`src/rtl/fp_single_pkg.sv`:
```
// Shared single-precision definitions used by the divider and its normalizer.
// Field widths, the result layout and the divider state encoding.
package fp_single_pkg;

   localparam int         BIAS    = 127;
   localparam int         EXP_W   = 8;
   localparam int         MANT_W  = 23;
   localparam logic [7:0] EXP_MAX = 8'hFF;

   typedef struct packed {
      logic              sign;
      logic [EXP_W-1:0]  exp;
      logic [MANT_W-1:0] mant;
   } fp_single_t;

   typedef enum logic [1:0] {
      S_IDLE,
      S_CALC,
      S_NORM,
      S_DONE
   } div_state_e;

endpackage

```
`src/rtl/fp_div_normalizer.sv`:
```
// Combinational normalization of the raw 25-bit quotient into a truncated
// single-precision result, including the zero/infinity override priority.
module fp_div_normalizer
   import fp_single_pkg::*;
(
   input  logic [24:0]       q_i,
   input  logic signed [9:0] e_i,
   input  logic              s_i,
   input  logic              za_i,
   input  logic              zb_i,
   output logic [31:0]       res_o
);

   logic signed [9:0] exp_fin;
   logic [MANT_W-1:0] mant;
   fp_single_t        res;

   always_comb begin
      res      = '0;
      res.sign = s_i;
      // Quotient lies in (0.5, 2): the leading bit picks the binade.
      if (q_i[24]) begin
         mant    = q_i[23:1];
         exp_fin = e_i;
      end else begin
         mant    = q_i[22:0];
         exp_fin = e_i - 10'sd1;
      end

      if (za_i) begin
         res.exp  = '0;
         res.mant = '0;
      end else if (zb_i || exp_fin >= 10'sd255) begin
         res.exp  = EXP_MAX;
         res.mant = '0;
      end else if (exp_fin <= 10'sd0) begin
         res.exp  = '0;
         res.mant = '0;
      end else begin
         res.exp  = exp_fin[EXP_W-1:0];
         res.mant = mant;
      end
   end

   assign res_o = res;

endmodule

```
`src/rtl/fp_single_divider.sv`:
```
// Sequential IEEE-754 single-precision divider, restoring radix-2, one quotient
// bit per cycle, truncated result, valid/ready on both sides.
module fp_single_divider
   import fp_single_pkg::*;
#(
   parameter int ITER = 25
) (
   input  logic        clk,
   input  logic        rst_n,
   input  logic        in_valid,
   output logic        in_ready,
   input  logic [31:0] a,
   input  logic [31:0] b,
   output logic        out_valid,
   input  logic        out_ready,
   output logic [31:0] result
);

   localparam int CNT_W = $clog2(ITER);
   localparam int REM_W = MANT_W + 2;

   div_state_e        state_q, state_d;
   logic [CNT_W-1:0]  cnt_q, cnt_d;
   logic [REM_W-1:0]  rem_q, rem_d;
   logic [REM_W-1:0]  div_q, div_d;
   logic [ITER-1:0]   q_q, q_d;
   logic signed [9:0] e_q, e_d;
   logic              s_q, s_d;
   logic              za_q, za_d;
   logic              zb_q, zb_d;
   logic [31:0]       result_q, result_d;

   logic              borrow;
   logic [REM_W-1:0]  diff;
   logic              ge;
   logic              last_iter;
   logic [31:0]       norm_res;

   assign {borrow, diff} = {1'b0, rem_q} - {1'b0, div_q};
   assign ge             = ~borrow;
   assign last_iter      = (cnt_q == CNT_W'(ITER - 1));

   fp_div_normalizer u_norm (
      .q_i   (q_q),
      .e_i   (e_q),
      .s_i   (s_q),
      .za_i  (za_q),
      .zb_i  (zb_q),
      .res_o (norm_res)
   );

   always_comb begin
      // NOTE: every target gets a hold value first so no path leaves it unassigned (no latches).
      state_d  = state_q;
      cnt_d    = cnt_q;
      rem_d    = rem_q;
      div_d    = div_q;
      q_d      = q_q;
      e_d      = e_q;
      s_d      = s_q;
      za_d     = za_q;
      zb_d     = zb_q;
      result_d = result_q;

      case (state_q)
         S_IDLE: begin
            if (in_valid) begin
               s_d     = a[31] ^ b[31];
               e_d     = {2'b00, a[30:23]} - {2'b00, b[30:23]} + 10'(BIAS);
               rem_d   = {2'b01, a[22:0]};
               div_d   = {2'b01, b[22:0]};
               za_d    = (a[30:23] == '0);
               zb_d    = (b[30:23] == '0);
               q_d     = '0;
               cnt_d   = '0;
               state_d = S_CALC;
            end
         end
         S_CALC: begin
            // Shifting left fills q MSB-first, equivalent to writing q[24-cnt].
            q_d   = {q_q[ITER-2:0], ge};
            rem_d = ge ? (diff << 1) : (rem_q << 1);
            cnt_d = cnt_q + 1'b1;
            if (last_iter) state_d = S_NORM;
         end
         S_NORM: begin
            result_d = norm_res;
            state_d  = S_DONE;
         end
         S_DONE: begin
            if (out_ready) state_d = S_IDLE;
         end
         default: state_d = S_IDLE;
      endcase
   end

   // NOTE: the datapath registers are reset too, so an aborted division leaves no residue.
   always_ff @(posedge clk or negedge rst_n) begin
      if (!rst_n) begin
         state_q  <= S_IDLE;
         cnt_q    <= '0;
         rem_q    <= '0;
         div_q    <= '0;
         q_q      <= '0;
         e_q      <= '0;
         s_q      <= 1'b0;
         za_q     <= 1'b0;
         zb_q     <= 1'b0;
         result_q <= '0;
      end else begin
         // NOTE: non-blocking updates so every register samples pre-edge values.
         state_q  <= state_d;
         cnt_q    <= cnt_d;
         rem_q    <= rem_d;
         div_q    <= div_d;
         q_q      <= q_d;
         e_q      <= e_d;
         s_q      <= s_d;
         za_q     <= za_d;
         zb_q     <= zb_d;
         result_q <= result_d;
      end
   end

   assign in_ready  = (state_q == S_IDLE);
   assign out_valid = (state_q == S_DONE);
   assign result    = result_q;

endmodule

```
`config.mk`:
```
export PLATFORM = asap7
export DESIGN_NAME = fp_single_divider
export DESIGN_NICKNAME = d
export VERILOG_FILES = /design/src/rtl/fp_single_pkg.sv /design/src/rtl/fp_div_normalizer.sv /design/src/rtl/fp_single_divider.sv
export SDC_FILE = /design/constraint.sdc
export NUM_CORES = 1
export LEC_CHECK = 0
export ABC_AREA = 1
export BUFFER_PORTS_ARGS = -buffer_cell BUFx2_ASAP7_75t_R
export CORE_MARGIN = 1.2
export CORE_UTILIZATION = 43
export CORNER = BC
export CTS_CLUSTER_SIZE = 16
export DETAILED_ROUTE_END_ITERATION = 8
export SETUP_SLACK_MARGIN = 10.0
export SKIP_LAST_GASP = 1
export SLEW_MARGIN = 20
export SYNTH_ARGS = -nofsm -noshare
export SYNTH_HDL_FRONTEND = slang
export SYNTH_HIERARCHICAL = 1
export SYNTH_MINIMUM_KEEP_SIZE = 0
export SYNTH_SLANG_ARGS = --single-unit
```
`constraint.sdc`:
```
# times in ps, capacitances in fF
create_clock -name clk -period 350 [get_ports clk]
set_input_delay 52.5 -clock clk [delete_from_list [all_inputs] [get_ports clk]]
set_output_delay 52.5 -clock clk [all_outputs]
set_load 1 [all_outputs]
```
# Word level (Yosys, flattened, before mapping)
# Index checks and enable logic that the tools add are counted.
dict set report totals {
  reg_bits 126
  in_bits 68
  elab_cells 50
  output_inout_bits 34
}
dict set report op_classes {
  add_sub_neg 5
  order_cmp 2
  reduce_logical 8
  eq_ne 7
  n_mux 16
  n_bitwise 2
}
# op n
set ops {}
lappend ops {{25-bit case mux with 2 select lines} 2}
lappend ops {{31-bit two-way mux} 3}
lappend ops {{25-bit two-way mux} 3}
lappend ops {{25-bit by 24-bit subtractor with 26-bit output} 1}
lappend ops {{23-bit two-way mux} 1}
lappend ops {{8-bit zero test} 2}
lappend ops {{9-bit by 8-bit adder with 10-bit output, second input constant} 1}
lappend ops {{10-bit by 9-bit >= comparator with 1-bit output, second input constant} 1}
lappend ops {{10-bit by 1-bit less-or-equal comparator with 1-bit output, second input constant} 1}
lappend ops {{10-bit two-way mux} 1}
lappend ops {{5-bit case mux with 2 select lines} 1}
lappend ops {{10-bit by 2-bit subtractor with 10-bit output, second input constant} 1}
lappend ops {{8-bit by 8-bit subtractor with 9-bit output} 1}
lappend ops {{2-bit case mux with 4 select lines} 1}
lappend ops {{2-bit two-way mux} 3}
lappend ops {{5-bit by 1-bit adder with 5-bit output, second input constant} 1}
lappend ops {{5-bit equality test, second input constant} 1}
lappend ops {{5-bit two-way mux} 1}
lappend ops {{2-bit equality test, second input constant} 2}
lappend ops {{2-bit inequality test, second input constant} 2}
lappend ops {{2-bit AND reduction} 2}
lappend ops {{3-bit AND reduction} 1}
lappend ops {{2-bit by 1-bit equality test with 1-bit output, second input constant} 1}
lappend ops {{2-bit zero test} 1}
lappend ops {{5 further kinds} 5}

# Logic depth before layout (Yosys ltp)
# Gate-level depths: netlist of run 1.
dict set report logic_depth {
  depth_word 6
  ltp_mapped 14
  depth_no_buf 14
}

# Cells and area by module
# Netlist of run 1, hierarchy kept.
# module seq_area_each_um2 area_each_um2 cells_each instances
set modules_own_cells {}
lappend modules_own_cells {fp_single_divider 47.764 126.671 963 1}
lappend modules_own_cells {fp_div_normalizer 0.000 21.199 204 1}

# Least setup slack after synthesis of run 1
# No wires, ideal clock.
dict set report synth_path {
  kind {input-to-reg}
  startpoint {input b[23]}
  endpoint {register e_q[7]}
  required_ps 335.2
  t_arrival_ps 270.7
  setup_ps 14.8
  cell_stages 13
  path_slack_ps 64.5
  n_path_buf 0
  path_cell_list {INVx1 > NOR2x1 > INVx1 > MAJx2 > FAx1 > INVx1 > FAx1 > NAND2x1 > NOR2x1 > NAND2x1 > NOR2x1 > XNOR2x2 > AO21x1}
}
dict set report synth_between {
  elab_chain_len 2
}
# element line_no
set synth_lines {}
lappend synth_lines {{start, declared} fp_single_divider.sv:13} ;# input logic [31:0] b,
lappend synth_lines {{8-bit by 8-bit subtractor with 9-bit output} fp_single_divider.sv:69} ;# e_d = {2'b00, a[30:23]} - {2'b00, b[30:23]} + 10'(BIAS);
lappend synth_lines {{9-bit by 8-bit adder with 10-bit output} fp_single_divider.sv:69}
lappend synth_lines {{end signal, assigned} fp_single_divider.sv:105} ;# e_q <= '0;
lappend synth_lines {{end signal, assigned} fp_single_divider.sv:117} ;# e_q <= e_d;
lappend synth_lines {{end, declared} fp_single_divider.sv:27} ;# logic signed [9:0] e_q, e_d;
# No other way between the ends.
# A chain may end at the register's enable or synchronous reset.

# Worst setup path in the final report of run 1
dict set report layout_path {
  startpoint {register e_q[1]}
  endpoint {register result_q[2] (netlist: result[2])}
}
dict set report layout_between {
  elab_chain_len 6
  word_cells_on_any_way 8
  classes_between {add/sub (1); order compare (2); mux (4); reduce/logical (1)}
}
# element line_no
set layout_lines {}
lappend layout_lines {{10-bit by 2-bit subtractor with 10-bit output} fp_div_normalizer.sv:27} ;# exp_fin = e_i - 10'sd1;
lappend layout_lines {{10-bit two-way mux *} fp_div_normalizer.sv:22} ;# if (q_i[24]) begin
lappend layout_lines {{10-bit by 1-bit less-or-equal comparator with 1-bit output / 10-bit by 9-bit >= comparator with 1-bit output (equally long branches)} {fp_div_normalizer.sv:36, fp_div_normalizer.sv:33}}
lappend layout_lines {{31-bit two-way mux / 1-bit logical OR (equally long branches)} {fp_div_normalizer.sv:36, fp_div_normalizer.sv:33}}
lappend layout_lines {{31-bit two-way mux *} fp_div_normalizer.sv:33} ;# end else if (zb_i || exp_fin >= 10'sd255) begin
lappend layout_lines {{31-bit two-way mux *} fp_div_normalizer.sv:30} ;# if (za_i) begin
lappend layout_lines {{via norm_res[2]} fp_single_divider.sv:37} ;# logic [31:0] norm_res;
lappend layout_lines {{end signal, assigned} fp_single_divider.sv:121} ;# result_q <= result_d;
lappend layout_lines {{end, declared} fp_single_divider.sv:31} ;# logic [31:0] result_q, result_d;
# The timed path passes the listed nets; every way through them passes the cells marked *.

==> results by group, run 1 <==
Outcome
  • Status: finished, final reports clean

Placement
  • DP Worst Slack: 39.5 ps
  • Final GP Congestion: 0.553
  • Port Buffers: 101
  • DP Area: 160 um2
  • HPWL after DPL: 2.10 mm

Clocking
  • Sink Count: 126
  • Clk buf depth: 2
  • CTS tree: done
  • Clock Latency Late Sink: 64 ps
  • Clk Tree Root Cell: BUFx4
  • Hold buffers post-CTS: 21
  • Total CTS buffers: 17
  • Setup repair bufs after CTS: 0
  • CTS clock-pin slew for the worst setup and hold paths: 12 ps
  • H-tree depth: 4
  • Post-CTS Resized: 0

Flow run
  • Max-Cap Viols: 0

Synth
  • Area leader, netlist: DFFASRHQNx1
  • Post-synthesis cell count: 1167
  • Synth top area share: 32.3%
  • Top cells by area, synth: DFFASRHQNx1 32%, AOI21x1 8.6%, NOR2x1 7.5%
  • Netlist Area Pre-Place: 148 um2
  • Sequential share of the synthesized area: 32.3%
  • YS warnings: 33
  • Async SR Flop Fraction: 100%
  • Flops & latches, synth: 126
  • Most used DFF post-synth: DFFASRHQNx1
  • Yosys cell types: 42
  • Mean Syn Cell Area: 0.127 um2

Routing
  • Residual DRC: 0
  • Total number of vias: roughly 10000
  • Pre-antenna DRT Iters: 4
  • WL final: roughly 2.7 mm
  • DR WL/cell: 1.77 um
  • Post-DRT Antenna Nets: 0
  • Vias per inst: approximately 6.5
  • DR iter-0 viols: around 210

Global route
  • Vias in the first global route: approximately 9500
  • GR Util All Layers: 7.93%
  • Largest net degree at the start of global routing: 58
  • First-pass GRT wire length: around 4.5 mm
  • Total congestion overflow: 0

Power
  • Pleak: 88.6 nW
  • Max IR drop VDD: 8.53 mV
  • Cell Pwr Density: 32100 mW/mm2

Setup path
  • Worst Path Arrival: around 350 ps
  • Crit path max fanout: 23
  • CP Data Required Time: 397 ps
  • CP Capture Type: flop
  • Worst Setup Start Kind: flop
  • Crit Path Class: flop to flop

Floorplan
  • Die H: 20.9 um
  • Die X-Extent: 20.9 um
  • I/O pins: 102
  • Die ar.: 439 um2
  • Row cnt: just under 70
  • Initial core utilization: 43.6%
  • Total core area: 339 um2

Timing
  • Slew Viols, Final: 0
  • Hold Violations, Final: 0
  • Achievable Freq: 3.34 GHz
  • Fin worst setup slack: 50.2 ps
  • Fin crit period: 300 ps
  • Final Cycle Share: 85.7%
  • RSZ-0062 raised after global routing: no
  • Setup violators final: 0
  • Post-Route Setup TNS: 0 ps
  • Clock skew: roughly 4.4 ps
  • Slew headroom: 41.8%
  • Worst slew pin tran: 186 ps
  • Hold_ws: 3.50 ps

Layout
  • Area growth, synth to finish: 13.4%
  • Fin util: 49.4%
  • Inserted Diodes: 0
  • Final design instance area without fill: 168 um2
  • Fin nets: 1462
  • Share of layout cells above drive strength 1: 24.9%

Hold path
  • Hold WC Path Type: primary input to flop
## final timing paths
| kind | slack (ps) | endpoint | startpoint | cells after the start |
|---|---|---|---|---|
| max | 50 | result[2] | e_q[1] | 13 |
| min | 3 | rem_q[17] | a[17] | 3 |
| max reg2reg | 50 | result[2] | e_q[1] | 13 |
| min reg2reg | 42 | za_q | za_q | 1 |
| max in group asynchronous | 263 | rem_q[15] | rst_n | 3 |
| min in group asynchronous | 9 | result[4] | rst_n | 2 |
## logic make-up (layout without fill, tap and decap cells)
| kind of cell | count (synthesis) | after routing | synth area share (%) |
|---|---|---|---|
| and+or+nand+nor | 378 | 378 | 25.1 |
| AOI/OAI and AO/OA | 321 | 321 | 24.1 |
| buffers and inverters | 266 | 378 | 10.1 |
| DFF | 126 | 126 | 32.3 |
| xor gates and xnor gates | 70 | 70 | 7.68 |
| adders and majority gates | 5 | 5 | 0.592 |
| other | 1 | 126 | 0.0296 |
## per-layer routing
| layer | up-vias | wire, um | global-route usage [%] |
|---|---|---|---|
| M6 | 0 | 0 | 0 |
| M4 | 78 | 163 | 2.19 |
| M1 | 4035 | - | - |
| M3 | 343 | 1410 | 16.6 |
| M7 | - | 0 | 0 |
| M5 | 0 | 74 | 2.14 |
| M2 | 5518 | 1080 | 17.6 |
## critical path, cell delays in order (launching register included)
cell and delay, ps:
DFFASRHQNx1 44, INVx1 24, NOR2x2 15, NAND2x2 18, NOR2x2 15, NOR2x2 13, NOR2x2 12, NAND2x1 11
NOR3x1 11, AOI21x1 17, INVx4 27, NOR2x1 16, AND3x1 19, AO21x1 12
## placed cells by master, fill, tap and decap left out, types with 3 or more instances in the layout
cell         count
INVx1          193
BUFx2          130
NOR2x1         126
DFFASRHQNx1    126
TIEHIx1        126
NAND2x1        116
AOI21x1        109
AO21x1          75
OAI21x1         70
AND3x1          40
XOR2x2          34
NOR2x2          31
AO32x1          27
XNOR2x2         27
AND2x2          24
OA211x2         23
BUFx10          16
BUFx3           13
NAND2x2         12
NOR3x1           9
XNOR2x1          7
INVx2            7
NAND3x1          7
INVx4            5
OA21x2           5
BUFx12           4
BUFx6f           4
OR2x2            3
OAI22x1          3
AOI211x1         3
FAx1             3
INVx3            3
## area by class of cell
type | count | area (um2)
inverter | 202 | 9.03
clock buffer | 25 | 4.69
tie | 126 | 5.51
multi-input combinational | 774 | 85.1
tap | 136 | 3.97
fill | 1889 | 171
clock inverter | 7 | 0.583
sequential | 126 | 47.8
timing repair buffer | 144 | 11.0
## power by group
part           switching [mW]  leakage [nW]  total (mW)  internal, mW
sequential              0.245          14.0        1.05         0.809
clock                   0.238          4.83       0.619         0.381
combinational            2.18          69.7        3.70          1.52
total                    2.66          88.6        5.38          2.71
## flip-flops by register name, indices dropped and copies added, names as in the netlist
register  cells
div_q        24
result       32
q_q          25
cnt_q         5
rem_q        25
za_q          1
e_q          10
s_q           1
zb_q          1
state_q       2
## metrics by stage
step | cells | total power [mW]
2_1_floorplan | 1292 | 4.52
3_3_place_gp | 1481 | 4.77
3_5_place_dp | 1481 | 4.78
4_1_cts | 1534 | 5.41
5_1_grt | 1540 | 5.62
6_report | 1540 | 5.38
## Yosys cell counts, types with 31 or more instances
| cell | instances |
|---|---|
| AOI21x1 | 109 |
| AND3x1 | 41 |
| INVx1 | 193 |
| AO21x1 | 75 |
| BUFx2 | 48 |
| DFFASRHQNx1 | 126 |
| OAI21x1 | 70 |
| XOR2x2 | 34 |
| NAND2x1 | 116 |
| NOR2x2 | 31 |
| NOR2x1 | 126 |
Note: power is estimated with default switching activity, not from simulation.
==> run 2: changes to the inputs <==
--- a/config.mk
+++ b/config.mk
@@ -10,8 +10,10 @@
 export CORE_MARGIN = 1.2
 export CORE_UTILIZATION = 43
 export CORNER = BC
+export CTS_BUF_LIST = BUFx8_ASAP7_75t_R
 export CTS_CLUSTER_SIZE = 16
 export DETAILED_ROUTE_END_ITERATION = 8
+export GPL_ROUTABILITY_DRIVEN = 0
 export SETUP_SLACK_MARGIN = 10.0
 export SKIP_LAST_GASP = 1
 export SLEW_MARGIN = 20
==> results by group, run 2 (synthesized netlist as in run 1, its figures left out) <==
Global route
  • Busiest grt layer: M2
  • M4 usage: 2.11%
  • Largest net degree at the start of global routing: 58
  • Grt M3 use: 16.5%
  • Vias in the first global route: 9438
  • First-pass GRT wire length: between 4 and 5 mm
  • GR Util All Layers: 7.94%
  • M2 Usage GRT: 17.6%
  • Total congestion overflow: 0

Timing
  • Setup violators final: 0
  • Final Cycle Share: a little over four fifths
  • Worst slew pin tran: roughly 190 ps
  • Hold Violations, Final: 0
  • Fin crit period: 297 ps
  • Slew headroom: around two fifths
  • Clock skew: 3.82 ps
  • Achievable Freq: 3.37 GHz
  • RSZ-0062 raised after global routing: no
  • Slew Viols, Final: 0
  • Post-Route Setup TNS: 0 ps

Routing
  • Vias per inst: 6.53
  • DR WL/cell: 1.81 um
  • WL final: 2.73 mm
  • Pre-antenna DRT Iters: 4
  • Total number of vias: between 9000 and 10000
  • Residual DRC: 0
  • Post-DRT Antenna Nets: 0
  • DR iter-0 viols: 206

Setup path
  • CP Cell Sequence: INVx1 > NOR3x1 > NAND2x1 > OAI21x1 > NAND2x1 > NOR2x1 > NAND2x2 > AND2x4 > NAND2x1 > NOR2x2 > AND3x1 > AO21x1
  • R2R setup slack: 53 ps
  • Worst Setup Start Kind: flop
  • Crit path max fanout: 23
  • Crit Path Class: flop to flop
  • FF-to-FF Start: e_q[1]
  • Worst path top cell family by delay: simple AND/OR/NAND/NOR gates
  • CP Capture Type: flop
  • Crit-path max cell delay: between 40 and 50 ps
  • Critical Path Most Common Cell: NAND2x1
  • Slowest-stage cell, CP: DFFASRHQNx1
  • CP Launch Point: e_q[1]
  • CP Data Required Time: between 300 and 400 ps
  • Worst Path Arrival: 330 ps
  • FF-to-FF path depth: 12
  • R2r endpoint: result[4]
  • Worst Path Buf+Inv: 1

Clocking
  • CTS clock-pin slew for the worst setup and hold paths: 12 ps
  • Clk Tree Root Cell: BUFx8
  • Post-CTS Resized: 0
  • CTS tree: done
  • Sink Count: 126
  • Clock Latency Late Sink: roughly 49 ps
  • Total CTS buffers: 17
  • Setup repair bufs after CTS: 0
  • H-tree depth: 4
  • Clk buf depth: 2
  • Hold buffers post-CTS: 0

Outcome
  • Status: finished, final reports clean

Floorplan
  • Die X-Extent: around 21 um
  • Initial core utilization: 43.6%
  • Die ar.: 439 um2
  • Total core area: between 300 and 400 um2
  • I/O pins: 102
  • Die H: 20.9 um
  • Row cnt: 68

Power
  • Pleak: ~86 nW
  • Max IR drop VDD: 8.99 mV
  • Total power: 5.23 mW
  • Cell Pwr Density: 31800 mW/mm2

Layout
  • Fin nets: 1435
  • Commonest non-fill, non-tap cell in the layout: INVx1
  • Largest register FFs: 32
  • Most frequent cells in the layout: 196 x INVx1, 126 x NOR2x1, 126 x DFFASRHQNx1, 126 x TIEHIx1, 116 x NAND2x1
  • Share of layout cells above drive strength 1: about 23%
  • Fillers: 1902
  • Inserted Diodes: 0
  • Area growth, synth to finish: 11.3%

Placement
  • HPWL after DPL: 2.10 mm
  • Port Buffers: ~100

Flow run
  • Max-Cap Viols: 0

Hold path
  • Hold WC Path Type: primary input to async pin
run 2: worst register-to-register path, stage delays in order, from the launching register on:
cell         delay [ps]
DFFASRHQNx1          45
INVx1                24
NOR3x1               29
NAND2x1              23
OAI21x1              10
NAND2x1              15
NOR2x1               16
NAND2x2              22
AND2x4               34
NAND2x1              25
NOR2x2                9
AND3x1               19
AO21x1               12
run 2: cell type report:
| class | instances | area, um2 | share of cell area, % |
|---|---|---|---|
| well taps | 136 | 3.97 | 2.41 |
| repair buffers | 117 | 9.01 | 5.48 |
| flip-flops and latches | 126 | 47.8 | 29.0 |
| clock inverters | 14 | 0.948 | 0.576 |
| clock buffers | 18 | 3.15 | 1.91 |
| inverters | 202 | 9.03 | 5.49 |
| tie cells | 126 | 5.51 | 3.35 |
| multi-input cells | 774 | 85.1 | 51.8 |
run 2: worst max-delay path by stage:
stage / endpoint / slack (ps) / depth (start not counted)
CTS: result[4] / 54 / 12
global placement: e_q[7] / 42 / 14
finish: result[4] / 53 / 12
global route: result[4] / 39 / 12
detailed placement: e_q[7] / 40 / 14
floorplan: e_q[7] / 65 / 13
run 2: report_power, final:
part           switching (mW)  internal, mW
Clock                   0.228         0.248
Combinational            2.18          1.52
Sequential              0.245         0.809
run 2: metrics by stage:
step                      instance area, um2  setup slack [ps]  utilization (%)  hold slack (ps)  std cells
after floorplan                          153              64.5                -             35.6       1292
after global placement                   160              42.3             47.3             41.3       1481
after detailed placement                 160              39.5             47.3             41.5       1481
after CTS                                165              53.5             48.5             10.5       1513
after global routing                     165              39.4             48.5             11.3       1513
final                                    165              53.5             48.5             12.0       1513
run 2: routing by layer:
| layer | routed length [um] | up-vias |
|---|---|---|
| M7 | 0 | - |
| M6 | 0 | 0 |
| M5 | 91 | 0 |
| M4 | 168 | 79 |
| M3 | 1400 | 355 |
| M2 | 1070 | 5462 |
| M1 | - | 3980 |
==> run 3: changes to the inputs <==
==> constraint.sdc (replaced) <==
# times in ps, capacitances in fF
create_clock -name clk -period 295 [get_ports clk]
set_input_delay 44.25 -clock clk [delete_from_list [all_inputs] [get_ports clk]]
set_output_delay 44.25 -clock clk [all_outputs]
set_load 1 [all_outputs]
==> results by group, run 3 (synthesized netlist as in run 1, its figures left out) <==
Setup path
  • Slowest-stage cell, CP: DFFASRHQNx1
  • Crit-path max cell delay: ~47 ps
  • Worst Path Arrival: 306 ps
  • Worst Setup Start Kind: flop
  • Critical Path Most Common Cell: NAND2x1
  • CP Cell Sequence: INVx2 > NOR3x1 > NAND2x1 > OAI21x1 > NAND2x1 > NOR2x1 > NAND2x2 > AND2x4 > NAND2x1 > NOR2x2 > AND3x1 > AO21x1
  • FF-to-FF Start: e_q[1]
  • Crit path max fanout: 23
  • Crit Path Class: flop to flop
  • FF-to-FF path depth: 12
  • R2R setup slack: 24 ps
  • R2r endpoint: result[4]
  • CP Data Required Time: approximately 330 ps
  • CP Capture Type: flop

Timing
  • Slew Viols, Final: 0
  • Fin crit period: 271 ps
  • Achievable Freq: between 3 and 4 GHz
  • Hold_ws: 4.85 ps
  • RSZ-0062 raised after global routing: no
  • Slew headroom: 62.1%
  • Clock skew: 4.75 ps
  • Post-Route Setup TNS: 0 ps
  • Hold Violations, Final: 0
  • Final Cycle Share: 91.9%
  • Worst slew pin tran: 121 ps
  • Setup violators final: 0

Routing
  • WL final: 2.80 mm
  • Vias per inst: ~6.5
  • Post-DRT Antenna Nets: 0
  • DR iter-0 viols: 202
  • Pre-antenna DRT Iters: 4
  • Total number of vias: 10100
  • Residual DRC: 0
  • DR WL/cell: 1.82 um

Power
  • Clock share of power: 10.1%
  • Sequential power share: around a fifth
  • Max IR drop VDD: 10.0 mV
  • Gate power share: 70.3%
  • Net switching fraction of the power: 50.9%
  • Cell Pwr Density: 37600 mW/mm2
  • Pleak: 88.8 nW
  • Internal power: 3.13 mW
  • Total power: between 6 and 7 mW
  • Switch Pwr: 3.24 mW

Clocking
  • Sink Count: ~130
  • Total CTS buffers: 17
  • Clock Latency Late Sink: roughly 51 ps
  • CTS tree: done
  • Clk buf depth: 2
  • CTS clock-pin slew for the worst setup and hold paths: between 15 and 20 ps
  • Clk Tree Root Cell: BUFx8
  • H-tree depth: 4

Hold path
  • Hold endpoint: div_q[3]
  • Hold WC Path Type: primary input to flop
  • Hold_sp: b[3]
  • Hold depth: 2

Placement
  • DP Area: around 160 um2
  • HPWL after DPL: 2.17 mm
  • Port Buffers: 101

Floorplan
  • Die ar.: 439 um2
  • Initial core utilization: 43.6%
  • Row cnt: roughly 70
  • Die X-Extent: 20.9 um
  • Total core area: approximately 340 um2
  • Die H: 20.9 um
  • I/O pins: 102

Layout
  • Inserted Diodes: 0
  • Largest register FFs: 32
  • Area growth, synth to finish: 14.4%
  • Area of the multi-input gates: 85.1 um2
  • Reg area: 47.8 um2
  • Commonest non-fill, non-tap cell in the layout: INVx1
  • Fillers: 1869
  • Share of layout cells above drive strength 1: 25.2%
  • Fin nets: 1459
  • Most frequent cells in the layout: 187 x INVx1, 126 x NOR2x1, 126 x DFFASRHQNx1, 126 x TIEHIx1, 116 x NAND2x1
  • Final design instance area without fill: 169 um2

Global route
  • GR Util All Layers: a little over 8%
  • Largest net degree at the start of global routing: 54
  • First-pass GRT wire length: 4.62 mm
  • Vias in the first global route: 9642
  • Total congestion overflow: 0

Outcome
  • Status: finished, final reports clean

Flow run
  • Max-Cap Viols: 0
==> run 3: cell count changes in the layout (fill, tap and decap cells not counted), sizes merged <==
cell,before,now
BUF,135,158
INV,216,209
CKINVDC,0,8
==> run 3: worst max-delay path: cells and delay by family (launching register included) <==
family                 cells  cell delay [ps]
and+or+nand+nor            9              159
DFF                        1               47
AOI/OAI and AO/OA          2               22
buffers and inverters      1               17
==> run 3: power groups by stage <==
stage	Combinational [mW]	Sequential (mW)	Clock [mW]
floorplan	4.19	1.18	0
global placement	4.46	1.26	0
detailed placement	4.48	1.26	0
CTS	4.49	1.25	0.657
global route	4.72	1.27	0.680
finish	4.48	1.24	0.645
==> run 3: per-layer routing <==
layer / wire [um] / vias to the layer above / GRT usage, %
M1: - / 4029 / -
M2: 1090 / 5609 / 18.0
M3: 1460 / 346 / 17.3
M4: 178 / 74 / 2.17
M5: 68 / 0 / 1.86
M6: 0 / 0 / 0
M7: 0 / - / 0
==> run 3: worst max path at each step <==
stage	start	cells past startpoint	endpoint	slack [ps]
finish	e_q[1]	12	result[4]	24
global route	e_q[1]	12	result[4]	13
CTS	e_q[0]	14	result[2]	15
detailed placement	b[23]	14	e_q[7]	0.2
global placement	b[23]	14	e_q[7]	3
floorplan	e_q[1]	13	result[10]	17
==> run 3: per-stage QoR <==
stage / setup WS [ps] / util (%) / std cells
after floorplan: 17.1 / - / 1292
after global placement: 2.62 / 47.8 / 1498
after detailed placement: 0.196 / 47.8 / 1498
after CTS: 15.0 / 49.7 / 1531
after global routing: 13.3 / 49.9 / 1537
final: 24.0 / 49.9 / 1537
==> run 3: final cells by class <==
type                    instances  area share, %
clock inverters                15           2.00
tie cells                     126           3.26
flip-flops and latches        126           28.2
multi-input cells             774           50.3
clock buffers                  17           1.76
inverters                     202           5.39
well taps                     136           2.34
repair buffers                141           6.70
==> run 3: what timing repair did <==
action / 4_1_cts / 5_1_grt
hold buffers: 1 / 0
gates resized for setup: 0 / 6
setup buffers: 0 / 6
setup endpoints to repair: 0 / 21
hold endpoints to repair: 20 / 0
